This run uses the IHP SG13G2 PDK with a modified .lib file. The gates' delay, capacitance and power values were changed, so the results differ from those of the original IHP SG13G2. The other PDK files (.lef, .gds, wire RC) are unchanged.

[src/rtl/cloud_gen.sv]
//-----------------------------------------------------------------------------
// cloud_gen
//
// Produces the 16-bit cloud descriptor consumed by the cloud renderer:
//   cloud = {valid, y_offset[4:0], x_right[9:0]}
//
// One cloud is alive at a time. It spawns off the right edge of the screen,
// scrolls left by `speed` pixels on each frame step and retires once it would
// leave the left edge. A pseudo-random number of frames then passes before
// the next cloud spawns. A 16-bit Galois LFSR supplies the randomness.
//
// Optional feature (compile-time macro):
//   CLOUD_RAND_Y_EN  - when defined, the spawn y offset is lfsr[4:0];
//                      otherwise it is the fixed Y_OFFSET parameter.
//
// Ports:
//   clk         in   1   pixel clock
//   rst_n       in   1   asynchronous active-low reset
//   frame_tick  in   1   one-cycle pulse at vblank start
//   run         in   1   game running; low freezes all state
//   restart     in   1   synchronous pulse, returns the block to IDLE
//   speed       in   4   scroll distance in pixels per frame
//   cloud       out  16  registered descriptor
//-----------------------------------------------------------------------------
module cloud_gen #(
    parameter logic [9:0]  SPAWN_X   = 10'd732,
    parameter logic [7:0]  INIT_GAP  = 8'd8,
    parameter logic [7:0]  MIN_GAP   = 8'd30,
    parameter logic [4:0]  Y_OFFSET  = 5'd5,
    parameter logic [15:0] LFSR_SEED = 16'hACE1
) (
    input  logic        clk,
    input  logic        rst_n,
    input  logic        frame_tick,
    input  logic        run,
    input  logic        restart,
    input  logic [3:0]  speed,
    output logic [15:0] cloud
);

    typedef enum logic [1:0] {
        S_IDLE   = 2'd0,
        S_WAIT   = 2'd1,
        S_ACTIVE = 2'd2
    } state_t;

    state_t      state;
    state_t      state_next;
    logic [7:0]  gap;
    logic [7:0]  gap_next;
    logic [15:0] lfsr;
    logic [15:0] lfsr_next;
    logic [15:0] cloud_next;

    logic        step;
    logic [15:0] lfsr_adv;
    logic [4:0]  spawn_y;
    logic        retire;

    assign step = frame_tick & run;

    // Right-shifting Galois form of x^16 + x^14 + x^13 + x^11 + 1.
    assign lfsr_adv = {1'b0, lfsr[15:1]} ^ ({16{lfsr[0]}} & 16'hB400);

`ifdef CLOUD_RAND_Y_EN
    assign spawn_y = lfsr[4:0];
`else
    assign spawn_y = Y_OFFSET;
`endif

    // Retiring when x <= speed means x = 0 is never shown and x never wraps.
    assign retire = (cloud[9:0] <= {6'b0, speed});

    // NOTE: every next-value is defaulted to "hold" before any branch, so no
    // path through this block can leave a signal unassigned and infer a latch.
    always_comb begin
        state_next = state;
        gap_next   = gap;
        lfsr_next  = lfsr;
        cloud_next = cloud;

        if (restart) begin
            // Restart wins over a coincident tick; the LFSR keeps its value.
            state_next = S_IDLE;
            gap_next   = 8'd0;
            cloud_next = 16'h0000;
        end else if (run) begin
            // Sampled fields below read `lfsr`, i.e. the pre-advance value.
            if (step) begin
                lfsr_next = lfsr_adv;
            end

            case (state)
                S_IDLE: begin
                    cloud_next = 16'h0000;
                    gap_next   = INIT_GAP;
                    state_next = S_WAIT;
                end

                S_WAIT: begin
                    if (step) begin
                        if (gap == 8'd0) begin
                            cloud_next = {1'b1, spawn_y, SPAWN_X};
                            state_next = S_ACTIVE;
                        end else begin
                            gap_next = gap - 8'd1;
                        end
                    end
                end

                S_ACTIVE: begin
                    if (step) begin
                        if (retire) begin
                            cloud_next = 16'h0000;
                            gap_next   = MIN_GAP + {2'b0, lfsr[5:0]};
                            state_next = S_WAIT;
                        end else begin
                            cloud_next[9:0] = cloud[9:0] - {6'b0, speed};
                        end
                    end
                end

                default: begin
                    cloud_next = 16'h0000;
                    state_next = S_IDLE;
                end
            endcase
        end
    end

    // NOTE: state registers use non-blocking assignments so every register
    // samples its next value from the same pre-edge snapshot.
    always_ff @(posedge clk or negedge rst_n) begin
        if (!rst_n) begin
            state <= S_IDLE;
            gap   <= 8'd0;
            lfsr  <= LFSR_SEED;
            cloud <= 16'h0000;
        end else begin
            state <= state_next;
            gap   <= gap_next;
            lfsr  <= lfsr_next;
            cloud <= cloud_next;
        end
    end

endmodule

[config.mk]
export PLATFORM = ihp-sg13g2
export DESIGN_NAME = cloud_gen
export DESIGN_NICKNAME = d
export VERILOG_FILES = /design/src/rtl/cloud_gen.sv
export SDC_FILE = /design/constraint.sdc
export NUM_CORES = 1
export LEC_CHECK = 0
export BUFFER_PORTS_ARGS = -buffer_cell sg13g2_buf_2
export CORE_ASPECT_RATIO = 0.9
export CORE_UTILIZATION = 30
export DETAILED_ROUTE_END_ITERATION = 10
export LIB_FILES = /design/modified/sg13g2_stdcell_typ_1p20V_25C.lib
export SYNTH_ARGS = -nofsm -noshare
export SYNTH_HDL_FRONTEND = slang
export SYNTH_SLANG_ARGS = --single-unit
[constraint.sdc]
create_clock -name clk -period 1.78 [get_ports clk]
set_clock_uncertainty 0.2 [all_clocks]
set_input_delay 0 -clock clk [delete_from_list [all_inputs] [get_ports clk]]
set_output_delay 0 -clock clk [all_outputs]
set_load 0.005 [all_outputs]
[ihp-sg13g2_excerpts/config.mk]
# From ihp-sg13g2/config.mk (excerpt)
# The design's config.mk overrides what is set with ?=.
export DONT_USE_CELLS += \
sg13g2_lgcp_1 \
sg13g2_sighold \
sg13g2_slgcp_1 \
sg13g2_dfrbp_2
export IO_PLACER_V ?= Metal2
export IO_PLACER_H ?= Metal3
export MIN_ROUTING_LAYER    ?= Metal2
export MAX_ROUTING_LAYER    ?= Metal5
[ihp-sg13g2_excerpts/tech.lef]
# From ihp-sg13g2/lef/sg13g2_tech.lef (excerpt)
LAYER Metal2
  TYPE ROUTING ;
  DIRECTION VERTICAL ;
  PITCH 0.48 ;
  WIDTH 0.20 ;
END Metal2
LAYER Metal3
  TYPE ROUTING ;
  DIRECTION HORIZONTAL ;
  PITCH 0.42 ;
  WIDTH 0.20 ;
END Metal3
LAYER Metal4
  TYPE ROUTING ;
  DIRECTION VERTICAL ;
  PITCH 0.48 ;
  WIDTH 0.20 ;
END Metal4
LAYER Metal5
  TYPE ROUTING ;
  DIRECTION HORIZONTAL ;
  PITCH 0.42 ;
  WIDTH 0.20 ;
END Metal5
# From ihp-sg13g2/lef/sg13g2_stdcell.lef (excerpt)
SITE CoreSite
  CLASS CORE ;
  SIZE 0.48 BY 3.78 ;
END CoreSite
[ihp-sg13g2_excerpts/setRC.tcl]
# From ihp-sg13g2/setRC.tcl (excerpt)
# kohm/um and pF/um, for estimates until the routed wires are extracted.
set_layer_rc -layer Metal2 -resistance 2.53519E-03 -capacitance 1.69121E-04
set_layer_rc -layer Metal3 -resistance 1.54329E-03 -capacitance 1.82832E-04
set_layer_rc -layer Metal4 -resistance 6.31424E-04 -capacitance 1.66454E-04
set_layer_rc -layer Metal5 -resistance 6.84051E-04 -capacitance 8.57431E-05
set_wire_rc -signal -resistance 2.07259E-03 -capacitance 1.73072E-04
set_wire_rc -clock -resistance 2.48603E-03 -capacitance 1.44812E-04
[ihp-sg13g2_excerpts/modified/cells.lib]
/* Modified .lib (not the original IHP SG13G2 values) */
/* An excerpt, not the whole library; the values are the modified ones that the flow read. It holds,
   for a selection of cell families, the type with the most total area after synthesis of run 1. It
   also covers part of the worst setup path after layout of run 1. Delay tables are given for some
   arcs of that path, cut to the rows and columns near its slews and loads. Of an arc's conditions,
   only those that set its delay on the path are kept. Further tables are examples, with their first
   few index points only. Everything else is left out. */
/* /design/modified/sg13g2_stdcell_typ_1p20V_25C.lib (modified) */
library (sg13g2_stdcell_typ_1p20V_25C) {
  delay_model : table_lookup;
  capacitive_load_unit (1,pf);
  leakage_power_unit : "1pW";
  time_unit : "1ns";
  voltage_unit : "1V";
  nom_voltage : 1.2;
  power_lut_template (POWER_7x7ds1) {
    variable_1 : input_transition_time;
    variable_2 : total_output_net_capacitance;
  }
  lu_table_template (TIMING_DELAY_7x7ds1) {
    variable_1 : input_net_transition;
    variable_2 : total_output_net_capacitance;
  }
  power_lut_template (passive_POWER_7x1ds1) {
    variable_1 : input_transition_time;
  }
  cell (sg13g2_a21oi_1) {
    area : 9.072;
    cell_leakage_power : 112.187;
    pin (Y) {
      direction : "output";
      function : "!((A1*A2)+B1)";
      max_capacitance : 0.3;
    }
    pin (A1) {
      direction : "input";
      capacitance : 0.00232072;
    }
    pin (A2) {
      direction : "input";
      capacitance : 0.00234811;
    }
    pin (B1) {
      direction : "input";
      capacitance : 0.00221628;
    }
  }
  cell (sg13g2_a221oi_1) {
    area : 14.5152;
    pin (Y) {
      direction : "output";
      function : "!((A1*A2)+(B1*B2)+C1)";
      max_capacitance : 0.3;
      timing () {
        related_pin : "A2";
        timing_sense : negative_unate;
        timing_type : combinational;
        when : "(A1 * !B1 * !B2 * !C1)";
        cell_fall (TIMING_DELAY_7x7ds1) {
          index_1 ("0.0186, 0.0966, 0.174");
          index_2 ("0.001, 0.0234, 0.039");
          values ( \
            "0.064587, 0.181719, 0.258387", \
            "0.10342, 0.225413, 0.302375", \
            "0.131127, 0.264508, 0.343725" \
          );
        }
      }
    }
    pin (A1) {
      direction : "input";
      capacitance : 0.00228424;
    }
    pin (A2) {
      direction : "input";
      capacitance : 0.0023119;
    }
    pin (B1) {
      direction : "input";
      capacitance : 0.00225189;
    }
    pin (B2) {
      direction : "input";
      capacitance : 0.00232585;
    }
    pin (C1) {
      direction : "input";
      capacitance : 0.00219904;
    }
  }
  cell (sg13g2_and2_1) {
    area : 9.072;
    cell_leakage_power : 181.645;
    pin (X) {
      direction : "output";
      function : "(A*B)";
      max_capacitance : 0.3;
      timing () {
        related_pin : "A";
        timing_sense : positive_unate;
        timing_type : combinational;
        cell_rise (TIMING_DELAY_7x7ds1) {
          index_1 ("0.0186, 0.0966, 0.174");
          index_2 ("0.001, 0.0234, 0.039");
          values ( \
            "0.0729272, 0.14859, 0.196664", \
            "0.108336, 0.18507, 0.233059", \
            "0.131572, 0.209215, 0.257453" \
          );
        }
      }
    }
    pin (A) {
      direction : "input";
      capacitance : 0.00193235;
    }
    pin (B) {
      direction : "input";
      capacitance : 0.00192745;
    }
  }
  cell (sg13g2_buf_1) {
    area : 7.2576;
    cell_leakage_power : 95.9758;
    pin (X) {
      direction : "output";
      function : "A";
      max_capacitance : 0.3;
    }
    pin (A) {
      direction : "input";
      capacitance : 0.00181071;
    }
  }
  cell (sg13g2_dfrbpq_1) {
    area : 48.9888;
    cell_leakage_power : 939.349;
    pin (Q) {
      direction : "output";
      function : "IQ";
      max_capacitance : 0.3;
      timing () {
        related_pin : "CLK";
        timing_sense : non_unate;
        timing_type : rising_edge;
        cell_rise (TIMING_DELAY_7x7ds1) {
          index_1 ("0.0186, 0.0966");
          index_2 ("0.0234, 0.039");
          values ( \
            "0.265867, 0.317846", \
            "0.311642, 0.363761" \
          );
        }
      }
    }
    pin (CLK) {
      direction : "input";
      capacitance : 0.0025758;
      internal_power () {
        rise_power (passive_POWER_7x1ds1) {
          index_1 ("0.0186, 0.0966");
          values ( \
            "0.0176749, 0.0170568" \
          );
        }
      }
    }
    pin (D) {
      direction : "input";
      capacitance : 0.00132025;
    }
    pin (RESET_B) {
      direction : "input";
      capacitance : 0.00473059;
    }
    ff (IQ,IQN) {
      clear : "RESET_B'";
      clocked_on : "CLK";
      next_state : "D";
    }
  }
  cell (sg13g2_dlygate4sd3_1) {
    area : 16.3296;
    pin (X) {
      direction : "output";
      function : "A";
      max_capacitance : 0.3;
      timing () {
        related_pin : "A";
        timing_sense : positive_unate;
        timing_type : combinational;
        cell_fall (TIMING_DELAY_7x7ds1) {
          index_1 ("0.0186, 0.0966, 0.174");
          index_2 ("0.001, 0.0234");
          values ( \
            "0.366109, 0.445793", \
            "0.410117, 0.489776", \
            "0.446982, 0.526707" \
          );
        }
      }
    }
    pin (A) {
      direction : "input";
      capacitance : 0.0012014;
    }
  }
  cell (sg13g2_inv_1) {
    area : 5.4432;
    cell_leakage_power : 74.9738;
    pin (Y) {
      direction : "output";
      function : "!(A)";
      max_capacitance : 0.3;
      timing () {
        related_pin : "A";
        timing_sense : negative_unate;
        timing_type : combinational;
        cell_rise (TIMING_DELAY_7x7ds1) {
          index_1 ("0.0186, 0.0966");
          index_2 ("0.001, 0.0234, 0.039");
          values ( \
            "0.0205647, 0.0848969, 0.128137", \
            "0.0398334, 0.127379, 0.172342" \
          );
        }
      }
    }
    pin (A) {
      direction : "input";
      capacitance : 0.00206456;
    }
  }
  cell (sg13g2_mux2_1) {
    area : 18.144;
    cell_leakage_power : 238.949;
    pin (X) {
      direction : "output";
      function : "(!S*A0)+(S*A1)";
      max_capacitance : 0.3;
      timing () {
        related_pin : "A0";
        timing_sense : positive_unate;
        timing_type : combinational;
        cell_rise (TIMING_DELAY_7x7ds1) {
          index_1 ("0.0186, 0.0966");
          index_2 ("0.001, 0.0234");
          values ( \
            "0.0793178, 0.150218", \
            "0.114972, 0.186207" \
          );
        }
      }
      internal_power () {
        related_pin : "S";
        rise_power (POWER_7x7ds1) {
          index_1 ("0.0186, 0.0966");
          index_2 ("0.001, 0.0234, 0.039");
          values ( \
            "0.0109829, 0.0114434, 0.0114767", \
            "0.0108724, 0.0113095, 0.0113802" \
          );
        }
      }
    }
    pin (A0) {
      direction : "input";
      capacitance : 0.00239127;
    }
    pin (A1) {
      direction : "input";
      capacitance : 0.00248076;
    }
    pin (S) {
      direction : "input";
      capacitance : 0.00434327;
    }
  }
  cell (sg13g2_nand2_1) {
    area : 7.2576;
    cell_leakage_power : 101.557;
    pin (Y) {
      direction : "output";
      function : "!(A*B)";
      max_capacitance : 0.3;
    }
    pin (A) {
      direction : "input";
      capacitance : 0.00256848;
    }
    pin (B) {
      direction : "input";
      capacitance : 0.00265053;
    }
  }
  cell (sg13g2_nand3_1) {
    area : 9.072;
    pin (Y) {
      direction : "output";
      function : "!(A*B*C)";
      max_capacitance : 0.3;
      timing () {
        related_pin : "B";
        timing_sense : negative_unate;
        timing_type : combinational;
        cell_fall (TIMING_DELAY_7x7ds1) {
          index_1 ("0.0186, 0.0966, 0.174");
          index_2 ("0.001, 0.0234");
          values ( \
            "0.0399861, 0.141482", \
            "0.0594757, 0.167299", \
            "0.0723277, 0.190958" \
          );
        }
      }
    }
    pin (A) {
      direction : "input";
      capacitance : 0.002563;
    }
    pin (B) {
      direction : "input";
      capacitance : 0.00267845;
    }
    pin (C) {
      direction : "input";
      capacitance : 0.00265146;
    }
  }
  cell (sg13g2_nor2_1) {
    area : 7.2576;
    cell_leakage_power : 135.165;
    pin (Y) {
      direction : "output";
      function : "!(A+B)";
      max_capacitance : 0.3;
      timing () {
        related_pin : "A";
        timing_sense : negative_unate;
        timing_type : combinational;
        cell_rise (TIMING_DELAY_7x7ds1) {
          index_1 ("0.0186, 0.0966");
          index_2 ("0.001, 0.0234, 0.039");
          values ( \
            "0.0352362, 0.14525, 0.220665", \
            "0.0551129, 0.171394, 0.247062" \
          );
        }
      }
    }
    pin (A) {
      direction : "input";
      capacitance : 0.00234132;
    }
    pin (B) {
      direction : "input";
      capacitance : 0.00224768;
    }
  }
  cell (sg13g2_o21ai_1) {
    area : 9.072;
    cell_leakage_power : 230.485;
    pin (Y) {
      direction : "output";
      function : "!((A1+A2)*B1)";
      max_capacitance : 0.3;
      timing () {
        related_pin : "A1";
        timing_sense : negative_unate;
        timing_type : combinational;
        cell_rise (TIMING_DELAY_7x7ds1) {
          index_1 ("0.0186, 0.0966");
          index_2 ("0.001, 0.0234");
          values ( \
            "0.0594889, 0.199028", \
            "0.08486, 0.227868" \
          );
        }
      }
      internal_power () {
        related_pin : "B1";
        rise_power (POWER_7x7ds1) {
          index_1 ("0.0186, 0.0966, 0.174");
          index_2 ("0.001, 0.0234");
          values ( \
            "0.00220946, 0.00287948", \
            "0.00200937, 0.00257155", \
            "0.00220282, 0.00238282" \
          );
        }
      }
    }
    pin (A1) {
      direction : "input";
      capacitance : 0.00252866;
    }
    pin (A2) {
      direction : "input";
      capacitance : 0.00250545;
    }
    pin (B1) {
      direction : "input";
      capacitance : 0.00240722;
    }
  }
  cell (sg13g2_or4_1) {
    area : 14.5152;
    cell_leakage_power : 209.744;
    pin (X) {
      direction : "output";
      function : "(A+B+C+D)";
      max_capacitance : 0.3;
      timing () {
        related_pin : "A";
        timing_sense : positive_unate;
        timing_type : combinational;
        cell_rise (TIMING_DELAY_7x7ds1) {
          index_1 ("0.0186, 0.0966");
          index_2 ("0.001, 0.0234, 0.039");
          values ( \
            "0.0560665, 0.113869, 0.150542", \
            "0.0918229, 0.149498, 0.186184" \
          );
        }
      }
    }
    pin (A) {
      direction : "input";
      capacitance : 0.00209616;
    }
    pin (B) {
      direction : "input";
      capacitance : 0.00202269;
    }
    pin (C) {
      direction : "input";
      capacitance : 0.00199616;
    }
    pin (D) {
      direction : "input";
      capacitance : 0.00192965;
    }
  }
  cell (sg13g2_tielo) {
    area : 7.2576;
    cell_leakage_power : 61.8974;
    pin (L_LO) {
      direction : "output";
      function : "0";
    }
  }
  cell (sg13g2_xnor2_1) {
    area : 14.5152;
    cell_leakage_power : 183.081;
    pin (Y) {
      direction : "output";
      function : "!(A^B)";
      max_capacitance : 0.3;
      timing () {
        related_pin : "A";
        timing_sense : non_unate;
        timing_type : combinational;
        cell_rise (TIMING_DELAY_7x7ds1) {
          index_1 ("0.0186, 0.0966, 0.174");
          index_2 ("0.001, 0.0234");
          values ( \
            "0.0576599, 0.1976", \
            "0.0868541, 0.231698", \
            "0.10499, 0.261149" \
          );
        }
      }
    }
    pin (A) {
      direction : "input";
      capacitance : 0.00556557;
    }
    pin (B) {
      direction : "input";
      capacitance : 0.00503743;
    }
  }
}
# results with the modified .lib
; After elaboration in Yosys (flattened, before gate mapping)
; Cells that the tools add are included.
[totals]
ff_bits = 42
latchBits = 0
mem_bits_rw = 0
romBits = 0
memories = 0
[op_classes]
addsub = 3
multipliers = 0
div = 0
magnitude_cmp = 1
eq_ne = 7
shift = 0
mux = 22
bitwise_logic = 3
n_reduce_logical = 8
[ops]
columns = op, n
row1 = $mux W16, 5
row2 = $mux W8, 6
row3 = $pmux W16 S2, 1
row4 = $pmux W8 S3, 1
row5 = $xor A15 B16 Y16, 1
row6 = $ne A3 B3 Y1 const B, 5
row7 = $mux W2, 6
row8 = $le A10 B4 Y1, 1
row9 = $mux W10, 1
row10 = $sub A10 B4 Y10, 1
row11 = $logic_not A8 Y1, 1
row12 = $sub A8 B1 Y8 const B, 1
row13 = $add A5 B6 Y7 const A, 1
row14 = $mux W6, 1
row15 = $pmux W2 S3, 1
row16 = $reduce_and A6 Y1, 1
row17 = $reduce_and A5 Y1, 1
row18 = $reduce_and A4 Y1, 1
row19 = $reduce_bool A4 Y1, 1
row20 = $reduce_and A3 Y1, 1
row21 = $eq A2 B1 Y1 const B, 1
row22 = $eq A2 B2 Y1 const B, 1
row23 = $logic_not A2 Y1, 1
row24 = $reduce_bool A2 Y1, 1
row25 = 2 further kinds, 2

; Longest topological paths before layout
; Gate-level depths: netlist of run 1.
[logic_depth]
word_depth = 6
depth_mapped = 9
ltp_nobuf = 6

; Least setup slack after synthesis of run 1
; No wires, ideal clock.
[synth_timing]
path_type = register to register
startpoint = reg cloud[2]
endpoint = reg gap[4]
setup_ps = 144
arrival_ps = 1048
t_required_ps = 1436
setup_slack_ps = 388
path_stages_with_launch = 9
n_path_buf = 2
period_less_slack_ps = 1392
path_cell_list = dfrbpq_1 -> nor2b_1 -> nor4_2 -> a221oi_1 -> or4_1 -> buf_4 -> buf_16 -> o21ai_1 -> o21ai_1
[synth_via]
elab_chain_cells = 3
[synth_lines]
columns = element, line
row1 = start: declaration, 38  ; output logic [15:0] cloud
row2 = start signal: assignment, 143  ; cloud <= cloud_next;
row3 = $le A10 B4 Y1, 72  ; assign retire = (cloud[9:0] <= {6'b0, speed});
row4 = $ne A3 B3 Y1 (no source line), -
row5 = $reduce_and A6 Y1 (no source line), -
row6 = end signal: assignment, 141  ; gap <= gap_next;
row7 = end: declaration, 49  ; logic [7:0] gap;
; Every way passes these cells.
; A chain may end at the register's enable or synchronous reset.

; Worst setup path in the final report of run 1
[layout_timing]
startpoint = reg cloud[2]
endpoint = reg gap[3]
; Same word-level chain as after synthesis.

; The excerpt's cells in the synthesized netlist of run 1
[synth_cell_usage]
columns = lib_cell, n, area_um2
row1 = dfrbpq_1, 36, 1763.6
row2 = o21ai_1, 30, 272.2
row3 = mux2_1, 9, 163.3
row4 = a21oi_1, 14, 127.0
row5 = nand2_1, 17, 123.4
row6 = nand3_1, 12, 108.9
row7 = xnor2_1, 7, 101.6
row8 = a221oi_1, 6, 87.1
row9 = nor2_1, 11, 79.8
row10 = and2_1, 8, 72.6
row11 = buf_1, 9, 65.3
row12 = inv_1, 9, 49.0
row13 = or4_1, 3, 43.5
row14 = tielo, 1, 7.3
row15 = types not in the excerpt (21), 64, 780.1
row16 = total, 236, 3844.6

; Worst setup path after layout of run 1, arc by arc
; Extracted parasitics: loads include the wires, and delays are computed at the effective capacitance, not at the whole load.
[layout_path_start]
path_type = register to register
launch_clk_at_ns = 0.2122
[layout_arcs]
columns = lib_cell, arc, edges, input_wire_delay_ns, in_slew_ns, load_cap_pF, arc_delay_ns, out_arrival_ns
row1 = dfrbpq_1, CLK->Q, rise->rise, 0.0000, 0.0362, 0.0294, 0.2959, 0.5081
row2 = a221oi_1, A2->Y, rise->fall, 0.0004, 0.1498, 0.0111, 0.1808, 0.6892
row3 = a21oi_1, B1->Y, fall->rise, 0.0001, 0.1375, 0.0040, 0.1174, 0.8067
row4 = nand3_1, B->Y, rise->fall, 0.0000, 0.0909, 0.0029, 0.0673, 0.8740
row5 = a21o_1, A1->X, fall->fall, 0.0000, 0.0420, 0.0048, 0.1307, 1.0048
row6 = dlygate4sd3_1, A->X, fall->fall, 0.0000, 0.0374, 0.0048, 0.3904, 1.3952
row7 = a221oi_1, C1->Y, fall->rise, 0.0000, 0.0428, 0.0021, 0.0913, 1.4866
[layout_path_end]
arrival_ns = 1.4866
t_required_ns = 1.6358
setup_slack_ns = 0.1492

# results with the modified .lib
==> results.py, run 1 <==
metrics = {
    "outcome": {
        "outcome": "complete, no violations",
    },
    "synthesis": {
        "yosys_most_used_dff": "dfrbpq_1",
        "synthCells": 236,
        "seq_area_frac_synth_pct": 45.9,
        "synth_cell_types": 35,
        "yosysWarnings": 1,
        "synth_xor_area_share_pct": 3.78,
        "synth-seq-cells": 36,
        "synth-simple-area-share_pct": 23.8,
        "synth_compound_area_share_pct": 15.9,
        "synth_area_um2": 3840,
        "synth_comb_area_leader": "simple AND/OR/NAND/NOR gates",
        "avgSynthCellArea_um2": 16.3,
        "synth_mux_area_share_pct": 4.25,
    },
    "floorplanning": {
        "initial_core_util_pct": 30.5,
        "rows": 28,
        "die_w_um": 154,
        "core_um2": 12600,
        "ios": 25,
        "die_h_um": 142,
        "die_area_um2": 22000,
        "n_tap_cell": 0,
    },
    "pwr": {
        "comb_power_share_pct": 24.3,
        "clkPwrFrac_pct": 15.9,
        "p_sw_uw": 798,
        "swShare_pct": 18.3,
        "power_density_nw_per_um2": 1020,
        "leakagePower_nw": 593,
        "power_frac_seq_pct": 59.8,
        "vdd_drop_max_v": 0.00762,
        "p_int_mw": 3.56,
    },
    "global_routing": {
        "top_usage_layer": "Metal2",
        "grt_antenna_before_repair": 0,
        "grt_pass1_vias": 1821,
        "grt_max_degree": 9,
        "metal4_usage_pct": 0,
        "use_metal3_pct": 7.27,
        "grt_pass1_wl_mm": 10.8,
        "grt_usage_pct": 4.32,
        "grt_overflow_total": 0,
        "use_metal2_pct": 10.4,
    },
    "clock_tree": {
        "clk_pin_slew_ns": 0.05,
        "cts_htree_levels": 3,
        "clkLatencyLatePin_ns": 0.22,
        "clockBufferDepth": 2,
        "root_buffer": "buf_4",
        "cts_tree": "done",
        "cts_sinks": 36,
        "cts_setup_buffers": 0,
        "cts_buffers": 9,
    },
    "routing": {
        "metal3_length_mm": 3.09,
        "drcViolationCount": 0,
        "drtIter0Drc": 87,
        "dr.pass1.iters": 5,
        "postRouteAntennaNets": 0,
        "avgViaCountPerCell": 6.23,
        "wl_metal2_mm": 3.39,
        "wl_per_cell_um": 23.4,
        "routed_wl_mm": 6.59,
        "metal4_length_um": 104,
        "dr_total_vias": 1752,
    },
    "placement": {
        "place_congestion": 0.460,
        "placed_area_um2": 3980,
        "io_buffers": 21,
        "dp_hpwl_mm": 4.94,
    },
    "timing": {
        "drv_fanout": 0,
        "maxSlewHeadroom_pct": 90.0,
        "period_share_pct": 91.6,
        "totalNegativeSetupSlack_ns": 0,
        "final_max_slew_viol_count": 0,
        "rsz0062_at_grt": "no",
        "fmax_mhz": 613,
        "setup_violations": 0,
        "period_needed_ns": 1.63,
        "hold_violations": 0,
        "worst_pin_slew_ns": 0.252,
    },
    "critical_path": {
        "worstSetupPathType": "reg -> reg",
        "worstPathArrival_ns": 1.49,
        "worstPathRequired_ns": 1.64,
        "cp_max_fo": 8,
        "critPathLaunchType": "register",
        "cp-end-kind": "register",
    },
    "cells_and_area": {
        "num-fill-cells": 831,
        "multi_input_area_um2": 1830,
        "area_delta_synth_final_pct": 11.7,
        "nNetsFinal": 288,
        "postLayoutCellArea_um2": 4290,
        "antenna_cells": 0,
        "drive_gt1_share_pct": 14.6,
        "seq_area_um2": 1760,
    },
    "min_path": {
        "hp-class": "in -> reg",
    },
    "flow_run": {
        "cap_violations": 0,
    },
}
-- metal layers --
layer	share of wire, %	up-vias
Metal1	-	944
Metal2	51	781
Metal3	47	25
Metal4	1.6	2
Metal5	0.046	-
-- power by group through the flow --
stage | Clock, mW | Combinational [mW] | Sequential, mW
after CTS | 0.710 | 1.07 | 2.61
after detailed placement | 0 | 1.03 | 2.63
after global placement | 0 | 1.03 | 2.62
after floorplan | 0 | 0.883 | 2.57
final | 0.695 | 1.06 | 2.61
after global routing | 0.744 | 1.18 | 2.64
-- final timing paths --
| path | slack (ns) | end | cells after the start | start |
|---|---|---|---|---|
| min reg2reg | 0.11 | lfsr[7]$_DFFE_PN1P_ | 2 | lfsr[7]$_DFFE_PN1P_ |
| max reg2reg | 0.15 | gap[3]$_DFFE_PN0P_ | 6 | cloud[2]$_DFFE_PN0P_ |
| min in group asynchronous | 0.21 | lfsr[14]$_DFFE_PN0P_ | 2 | rst_n |
| max in group asynchronous | 0.71 | cloud[0]$_DFFE_PN0P_ | 4 | rst_n |
| max | 0.15 | gap[3]$_DFFE_PN0P_ | 6 | cloud[2]$_DFFE_PN0P_ |
| min | 0.004 | lfsr[4]$_DFFE_PN0P_ | 5 | frame_tick |
-- area by class of cell --
| cell class | instances | area share [%] |
|---|---|---|
| Multi-Input combinational cell | 175 | 42.7 |
| Sequential cell | 36 | 41.1 |
| Timing Repair Buffer | 45 | 10.2 |
| Clock buffer | 13 | 4.39 |
| Inverter | 9 | 1.14 |
| Tie cell | 3 | 0.507 |
-- synthesized netlist by cell type (6+ instances only) --
cell	number	area [um2]
nand3_1	12	109
a21oi_1	14	127
a221oi_1	6	87.1
nand2b_1	9	81.6
xnor2_1	7	102
a21o_1	7	88.9
mux2_1	9	163
nand2_1	17	123
inv_1	9	49.0
o21ai_1	30	272
nor2b_1	7	63.5
nor2_1	11	79.8
nor3_1	7	63.5
buf_1	9	65.3
and2_1	8	72.6
dfrbpq_1	36	1760
-- worst max-delay path, cell delays in order, from the launching register on --
cell and delay [ns]:
dfrbpq_1 0.30, a221oi_1 0.18, a21oi_1 0.12, nand3_1 0.07, a21o_1 0.13, dlygate4sd3_1 0.39
a221oi_1 0.09
-- sequential cells by signal, indices dropped and copies added, names as in the netlist --
register / flops
gap: 8
lfsr: 16
cloud: 10
state: 2
-- kinds of logic after synthesis --
logic type      after synthesis
xor+xnor                     10
compound gates               60
simple gates                 96
mux                           9
other cells                   1
flops                        36
buf+inv                      24
-- repair_timing --
action,CTS,global route
endpoints found under the hold margin,20,0
resized for setup,0,0
hold buffers,8,0
-- cell usage in the layout (no fill, tap or decap) --
cell type       n
or2_1           2
and4_1          1
nand2b_1        9
and2_1          8
buf_4          13
nor2b_2         2
a22oi_1         2
xnor2_1         7
nor2_1         11
nor3_2          2
a21oi_1        14
nand3b_1        3
or3_1           2
buf_1          16
a21oi_2         1
dfrbpq_1       36
nor4_2          1
o21ai_1        30
nand3_1        12
nand2b_2        1
a221oi_1        6
nand4_1         5
buf_2          21
or4_1           3
nor3_1          7
dlygate4sd3_1   8
mux2_1          9
tielo           3
a21o_1          7
xor2_1          3
inv_1           9
nor4_1          3
nand2_1        17
nor2b_1         7
-- per-stage QoR --
| stage | util [%] | setup slack (ns) | std cells | hold WS [ns] | power, mW |
|---|---|---|---|---|---|
| final | 34.1 | 0.149 | 281 | 0.00399 | 4.36 |
| after global routing | 34.1 | 0.0416 | 281 | 0.0230 | 4.57 |
| after CTS | 34.1 | 0.172 | 281 | 0.00350 | 4.39 |
| after detailed placement | 31.6 | 0.195 | 260 | 0.0475 | 3.66 |
| after global placement | 31.6 | 0.237 | 260 | 0.0464 | 3.65 |
| after floorplan | - | 0.388 | 238 | -0.0836 | 3.46 |
Note: power is estimated with default switching activity, not from simulation.
==> run 2, diff against run 1 <==
--- a/config.mk
+++ b/config.mk
@@ -7,7 +7,7 @@
 export LEC_CHECK = 0
 export BUFFER_PORTS_ARGS = -buffer_cell sg13g2_buf_2
 export CORE_ASPECT_RATIO = 0.9
-export CORE_UTILIZATION = 30
+export CORE_UTILIZATION = 45
 export DETAILED_ROUTE_END_ITERATION = 10
 export LIB_FILES = /design/modified/sg13g2_stdcell_typ_1p20V_25C.lib
 export SYNTH_ARGS = -nofsm -noshare
==> constraint.sdc (replaced) <==
create_clock -name clk -period 1.63 [get_ports clk]
set_clock_uncertainty 0.2 [all_clocks]
set_input_delay 0 -clock clk [delete_from_list [all_inputs] [get_ports clk]]
set_output_delay 0 -clock clk [all_outputs]
set_load 0.005 [all_outputs]
# results with the modified .lib
==> run 2 against run 1 <==
Against the previous run: cell area rose by 2.6%; highest routed layer is now Metal4; fmax rose by 2.8%; sequential power rose by 9.2%.
==> results.py, run 2 (synthesis gave the netlist of run 1 again) <==
metrics = {
    "global_routing": {
        "grt_max_degree": 9,
        "grt_overflow_total": 0,
        "top_usage_layer": "Metal2",
        "use_metal3_pct": 10.2,
        "use_metal2_pct": 13.5,
        "metal4_usage_pct": 0,
        "grt_pass1_wl_mm": 10.7,
        "grt_usage_pct": 5.83,
        "grt_antenna_before_repair": 0,
        "grt_pass1_vias": 1870,
    },
    "clock_tree": {
        "cts_buffers": 9,
        "cts_sinks": 36,
        "clk_pin_slew_ns": 0.05,
        "clockBufferDepth": 2,
        "clkLatencyLatePin_ns": 0.23,
        "root_buffer": "buf_4",
        "cts_htree_levels": 3,
        "cts_tree": "done",
    },
    "routing": {
        "drcViolationCount": 0,
        "metal3_length_mm": 3.14,
        "wl_per_cell_um": 23.1,
        "postRouteAntennaNets": 0,
        "avgViaCountPerCell": 6.18,
        "dr_total_vias": 1799,
        "drtIter0Drc": 86,
        "wl_metal2_mm": 3.47,
        "routed_wl_mm": 6.72,
        "dr.pass1.iters": 4,
        "metal4_length_um": 115,
    },
    "critical_path": {
        "ff2ff_path_depth": 7,
        "path_delay_family": "compound AO/OA/AOI/OAI gates",
        "worstPathRequired_ns": 1.52,
        "worstReg2RegEnd": "cloud[5]$_DFFE_PN0P_",
        "rr_startpoint": "cloud[1]$_DFFE_PN0P_",
        "worstSetupPathType": "reg -> reg",
        "crit_slowest_cell": "a221oi_1",
        "worstPathArrival_ns": 1.47,
        "critPathLaunchType": "register",
        "crit_cells": 7,
        "cp-end-kind": "register",
        "cp_common_cell": "o21ai_1",
        "cp_max_fo": 5,
        "crit_buf_inv": 1,
        "reg2reg_slack_ns": 0.04,
        "cp_cell_sequence": "nand2b_1, a221oi_1, o21ai_1, buf_1, a21oi_1, o21ai_1, a21o_1",
        "critical-path-max-stage-delay_ns": 0.27,
    },
    "placement": {
        "io_buffers": 21,
        "dp_hpwl_mm": 4.73,
        "place_congestion": 0.481,
        "placed_area_um2": 3990,
    },
    "timing": {
        "hold_violations": 0,
        "fmax_mhz": 630,
        "period_needed_ns": 1.59,
        "period_share_pct": 97.3,
        "worst_pin_slew_ns": 0.263,
        "drv_fanout": 0,
        "final_max_slew_viol_count": 0,
        "setup_violations": 0,
        "maxSlewHeadroom_pct": 89.5,
        "totalNegativeSetupSlack_ns": 0,
    },
    "pwr": {
        "vdd_drop_max_v": 0.0106,
        "leakagePower_nw": 284,
        "power_density_nw_per_um2": 1100,
    },
    "floorplanning": {
        "die_area_um2": 16200,
        "rows": 22,
        "initial_core_util_pct": 47.7,
        "die_w_um": 132,
        "core_um2": 8060,
        "n_tap_cell": 0,
        "die_h_um": 123,
        "ios": 25,
    },
    "cells_and_area": {
        "fin_util_pct": 54.7,
        "drive_gt1_share_pct": 17.5,
        "largest_reg_flops": 16,
        "antenna_cells": 0,
        "area_delta_synth_final_pct": 14.6,
        "layout_commonest_cell": "dfrbpq_1",
        "reg_top3": "lfsr x16, cloud x10, gap x8",
        "postLayoutCellArea_um2": 4410,
        "top_register": "lfsr",
        "layout_common_cells": "dfrbpq_1, o21ai_1, buf_2, buf_1, nand2_1",
        "nNetsFinal": 298,
    },
    "min_path": {
        "worstHoldStart": "lfsr[10]$_DFFE_PN1P_",
        "hp-class": "reg -> reg",
        "min_path_cells": 1,
        "whs_endpoint": "lfsr[9]$_DFFE_PN0P_",
    },
    "outcome": {
        "outcome": "complete, no violations",
    },
    "flow_run": {
        "cap_violations": 0,
    },
}
run 2: cell types whose count changed in the layout (fill, tap and decap cells not counted), moves of 3 or more:
cell,change
buf_2,+4
dfrbpq_1,-3
buf_1,+5
dfrbpq_2,+3
run 2: layout make-up:
| cell class | instances | area, um2 |
|---|---|---|
| Clock buffer | 13 | 189 |
| Timing Repair Buffer | 55 | 526 |
| Inverter | 9 | 49.0 |
| Tie cell | 3 | 21.8 |
| Fill cell | 469 | 3660 |
| Sequential cell | 36 | 1770 |
| Multi-Input combinational cell | 175 | 1850 |
run 2: how the worst max path moves through the flow:
stage	end	startpoint	slack, ns
global route	cloud[8]$_DFFE_PN0P_	cloud[1]$_DFFE_PN0P_	-0.04
CTS	cloud[8]$_DFFE_PN0P_	cloud[0]$_DFFE_PN0P_	0.06
detailed placement	cloud[8]$_DFFE_PN0P_	cloud[0]$_DFFE_PN0P_	0.09
floorplan	gap[4]$_DFFE_PN0P_	cloud[2]$_DFFE_PN0P_	0.24
finish	cloud[5]$_DFFE_PN0P_	cloud[1]$_DFFE_PN0P_	0.04
global placement	cloud[8]$_DFFE_PN0P_	cloud[0]$_DFFE_PN0P_	0.08
run 2: per-stage QoR:
stage	power [mW]	setup slack (ns)	instances	hold WS, ns
floorplan	3.77	0.238	238	-0.0836
global placement	4.01	0.0808	261	0.0567
detailed placement	4.01	0.0876	261	0.0536
CTS	4.80	0.0559	283	0.112
global route	5.07	-0.0365	291	0.125
finish	4.85	0.0438	291	0.109
run 2: layer usage:
layer / vias to the layer above / part of all wire (%)
Metal1: 972 / -
Metal2: 799 / 52
Metal3: 28 / 47
Metal4: 0 / 1.7
Metal5: - / 0
run 2: worst reg2reg max path, stage delays in order (launching register included):
cell	delay, ns
dfrbpq_2	0.25
nand2b_1	0.09
a221oi_1	0.27
o21ai_1	0.20
buf_1	0.12
a21oi_1	0.12
o21ai_1	0.07
a21o_1	0.14
run 2: where the power goes:
part | internal (mW) | switching [mW]
Clock | 0.562 | 0.206
Sequential | 2.66 | 0.188
Combinational | 0.725 | 0.509
Total | 3.95 | 0.904
run 2: timing repair:
action | CTS | global route
hold buffers | 9 | 0
setup endpoints to repair | 0 | 15
setup buffers | 0 | 8
resized for setup | 0 | 6
endpoints found under the hold margin | 23 | 0
==> run 3, diff against run 2 <==
--- a/config.mk
+++ b/config.mk
@@ -7,9 +7,11 @@
 export LEC_CHECK = 0
 export BUFFER_PORTS_ARGS = -buffer_cell sg13g2_buf_2
 export CORE_ASPECT_RATIO = 0.9
-export CORE_UTILIZATION = 45
+export CORE_UTILIZATION = 55
 export DETAILED_ROUTE_END_ITERATION = 10
 export LIB_FILES = /design/modified/sg13g2_stdcell_typ_1p20V_25C.lib
+export PLACE_DENSITY = 0.77
+export RECOVER_POWER = 100
 export SYNTH_ARGS = -nofsm -noshare
 export SYNTH_HDL_FRONTEND = slang
 export SYNTH_SLANG_ARGS = --single-unit
# results with the modified .lib
==> run 3 against run 2 <==
Against the previous run: worst hold slack got worse by 0.0024 ns; via count increased by 4.2%; flip-flop and latch count unchanged; total power decreased by 1.6%; sequential power about the same; first-iteration DRC count increased by 62%; global-route usage increased by 1.1 points; combinational power decreased by 6%; non-clock buffer count decreased by 3; fmax increased by 1.1%; worst setup slack improved by 0.017 ns; cell count decreased by 1.0%; highest routed layer is now Metal5.
==> results.py, run 3 (synthesis gave the netlist of run 1 again) <==
metrics = {
    "pwr": {
        "p_total_mw": 4.78,
        "vdd_drop_max_v": 0.00661,
        "leakagePower_nw": 193,
        "power_density_nw_per_um2": 1100,
    },
    "global_routing": {
        "grt_max_degree": 9,
        "grt_usage_pct": 6.94,
        "grt_pass1_vias": 1808,
        "grt_overflow_total": 0,
        "grt_antenna_before_repair": 0,
        "grt_pass1_wl_mm": 10.9,
    },
    "floorplanning": {
        "initial_core_util_pct": 57.9,
        "die_area_um2": 14100,
        "n_tap_cell": 0,
        "core_um2": 6640,
        "ios": 25,
        "die_h_um": 114,
        "rows": 20,
        "die_w_um": 123,
    },
    "timing": {
        "setup_violations": 0,
        "hold_violations": 0,
        "finalHoldWorstSlack_ns": 0.107,
        "fmax_mhz": 637,
        "period_needed_ns": 1.57,
        "period_share_pct": 96.2,
        "worst_pin_slew_ns": 0.240,
        "final_max_slew_viol_count": 0,
        "maxSlewHeadroom_pct": 90.4,
        "drv_fanout": 0,
        "totalNegativeSetupSlack_ns": 0,
    },
    "routing": {
        "avgViaCountPerCell": 6.51,
        "drtIter0Drc": 139,
        "dr_total_vias": 1875,
        "drcViolationCount": 0,
        "routed_wl_mm": 6.67,
        "postRouteAntennaNets": 0,
        "dr.pass1.iters": 4,
        "wl_per_cell_um": 23.2,
    },
    "clock_tree": {
        "cts_buffers": 9,
        "cts_htree_levels": 3,
        "cts_sinks": 36,
        "clockBufferDepth": 2,
        "root_buffer": "buf_4",
        "cts_tree": "done",
        "clk_pin_slew_ns": 0.04,
        "clkLatencyLatePin_ns": 0.22,
    },
    "critical_path": {
        "cp_cell_sequence": "dlygate4sd3_1, buf_2, nor2b_1, nor4_2, a221oi_1, buf_1, nor3_2, buf_1, or4_1, nand3_1",
        "critical-path-max-stage-delay_ns": 0.38,
        "rr_startpoint": "cloud[2]$_DFFE_PN0P_",
        "reg2reg_slack_ns": 0.07,
        "cp-end-kind": "register",
        "critPathLaunchType": "input port",
        "worstPathArrival_ns": 1.45,
        "critical_path.endpoint": "cloud[3]$_DFFE_PN0P_",
        "cp_max_fo": 8,
        "worstReg2RegEnd": "cloud[3]$_DFFE_PN0P_",
        "crit_start": "speed[2]",
        "ff2ff_path_depth": 8,
        "worstSetupPathType": "in -> reg",
        "worstPathRequired_ns": 1.51,
        "crit_slowest_cell": "dlygate4sd3_1",
        "cp_common_cell": "buf_1",
    },
    "outcome": {
        "outcome": "complete, no violations",
    },
    "cells_and_area": {
        "antenna_cells": 0,
        "nNetsFinal": 295,
        "reg_top3": "lfsr x16, cloud x10, gap x8",
        "largest_reg_flops": 16,
        "drive_gt1_share_pct": 10.8,
        "postLayoutCellArea_um2": 4350,
        "layout_commonest_cell": "buf_1",
        "area_delta_synth_final_pct": 13.2,
        "layout_common_cells": "buf_1, dfrbpq_1, o21ai_1, nand2_1, buf_4",
        "num-fill-cells": 348,
        "final_cell_count_no_fill": 288,
        "top_register": "lfsr",
    },
    "placement": {
        "place_congestion": 0.507,
        "io_buffers": 21,
        "placed_area_um2": 3990,
        "dp.cells": 262,
        "dp_hpwl_mm": 4.73,
    },
    "flow_run": {
        "cap_violations": 0,
    },
    "min_path": {
        "hp-class": "reg -> reg",
    },
}
-- run 3: worst min-delay path by stage --
stage | start | to | slack, ns | cells after the start
5_1_grt | lfsr[10]$_DFFE_PN1P_ | lfsr[10]$_DFFE_PN1P_ | 0.13 | 2
4_1_cts | lfsr[15]$_DFFE_PN1P_ | lfsr[14]$_DFFE_PN0P_ | 0.11 | 1
6_report | lfsr[15]$_DFFE_PN1P_ | lfsr[14]$_DFFE_PN0P_ | 0.11 | 1
2_1_floorplan | rst_n | cloud[0]$_DFFE_PN0P_ | -0.08 | 0
3_5_place_dp | rst_n | lfsr[8]$_DFFE_PN0P_ | 0.05 | 1
3_3_place_gp | rst_n | lfsr[8]$_DFFE_PN0P_ | 0.05 | 1
-- run 3: routing by layer --
metal	wire (um)	global-route usage [%]	up-vias
Metal1	-	-	956
Metal2	3440	17.9	873
Metal3	2990	10.8	43
Metal4	207	0.176	3
Metal5	35	0	-
-- run 3: power breakdown --
part | internal (mW) | switching (mW)
clock network | 0.562 | 0.199
logic | 0.660 | 0.497
registers | 2.66 | 0.197
total | 3.88 | 0.892
-- run 3: through the flow --
stage / util [%] / setup WS (ns)
after floorplan: - / 0.238
after global placement: 60.1 / 0.100
after detailed placement: 60.1 / 0.0949
after CTS: 65.1 / 0.0835
after global routing: 65.5 / -0.0216
final: 65.5 / 0.0611
-- run 3: what timing repair did --
item | CTS | global route
endpoints found under the hold margin | 22 | 0
setup buffers | 0 | 4
hold buffers | 9 | 0
setup endpoints to repair | 0 | 10
resized for setup | 0 | 4
-- run 3: cell type report --
| type | instances | area (um2) | area share [%] |
|---|---|---|---|
| sequential | 36 | 1770 | 40.6 |
| clock buffer | 13 | 189 | 4.34 |
| tie | 3 | 21.8 | 0.500 |
| inverter | 9 | 49.0 | 1.13 |
| multi-input combinational | 175 | 1860 | 42.6 |
| timing repair buffer | 52 | 472 | 10.8 |
-- run 3: worst max-delay path: cells and delay by family --
kind	cells	cell delay, ns
buffers and inverters	4	0.71
AO/OA/AOI/OAI	1	0.17
AND/OR/NAND/NOR	5	0.56
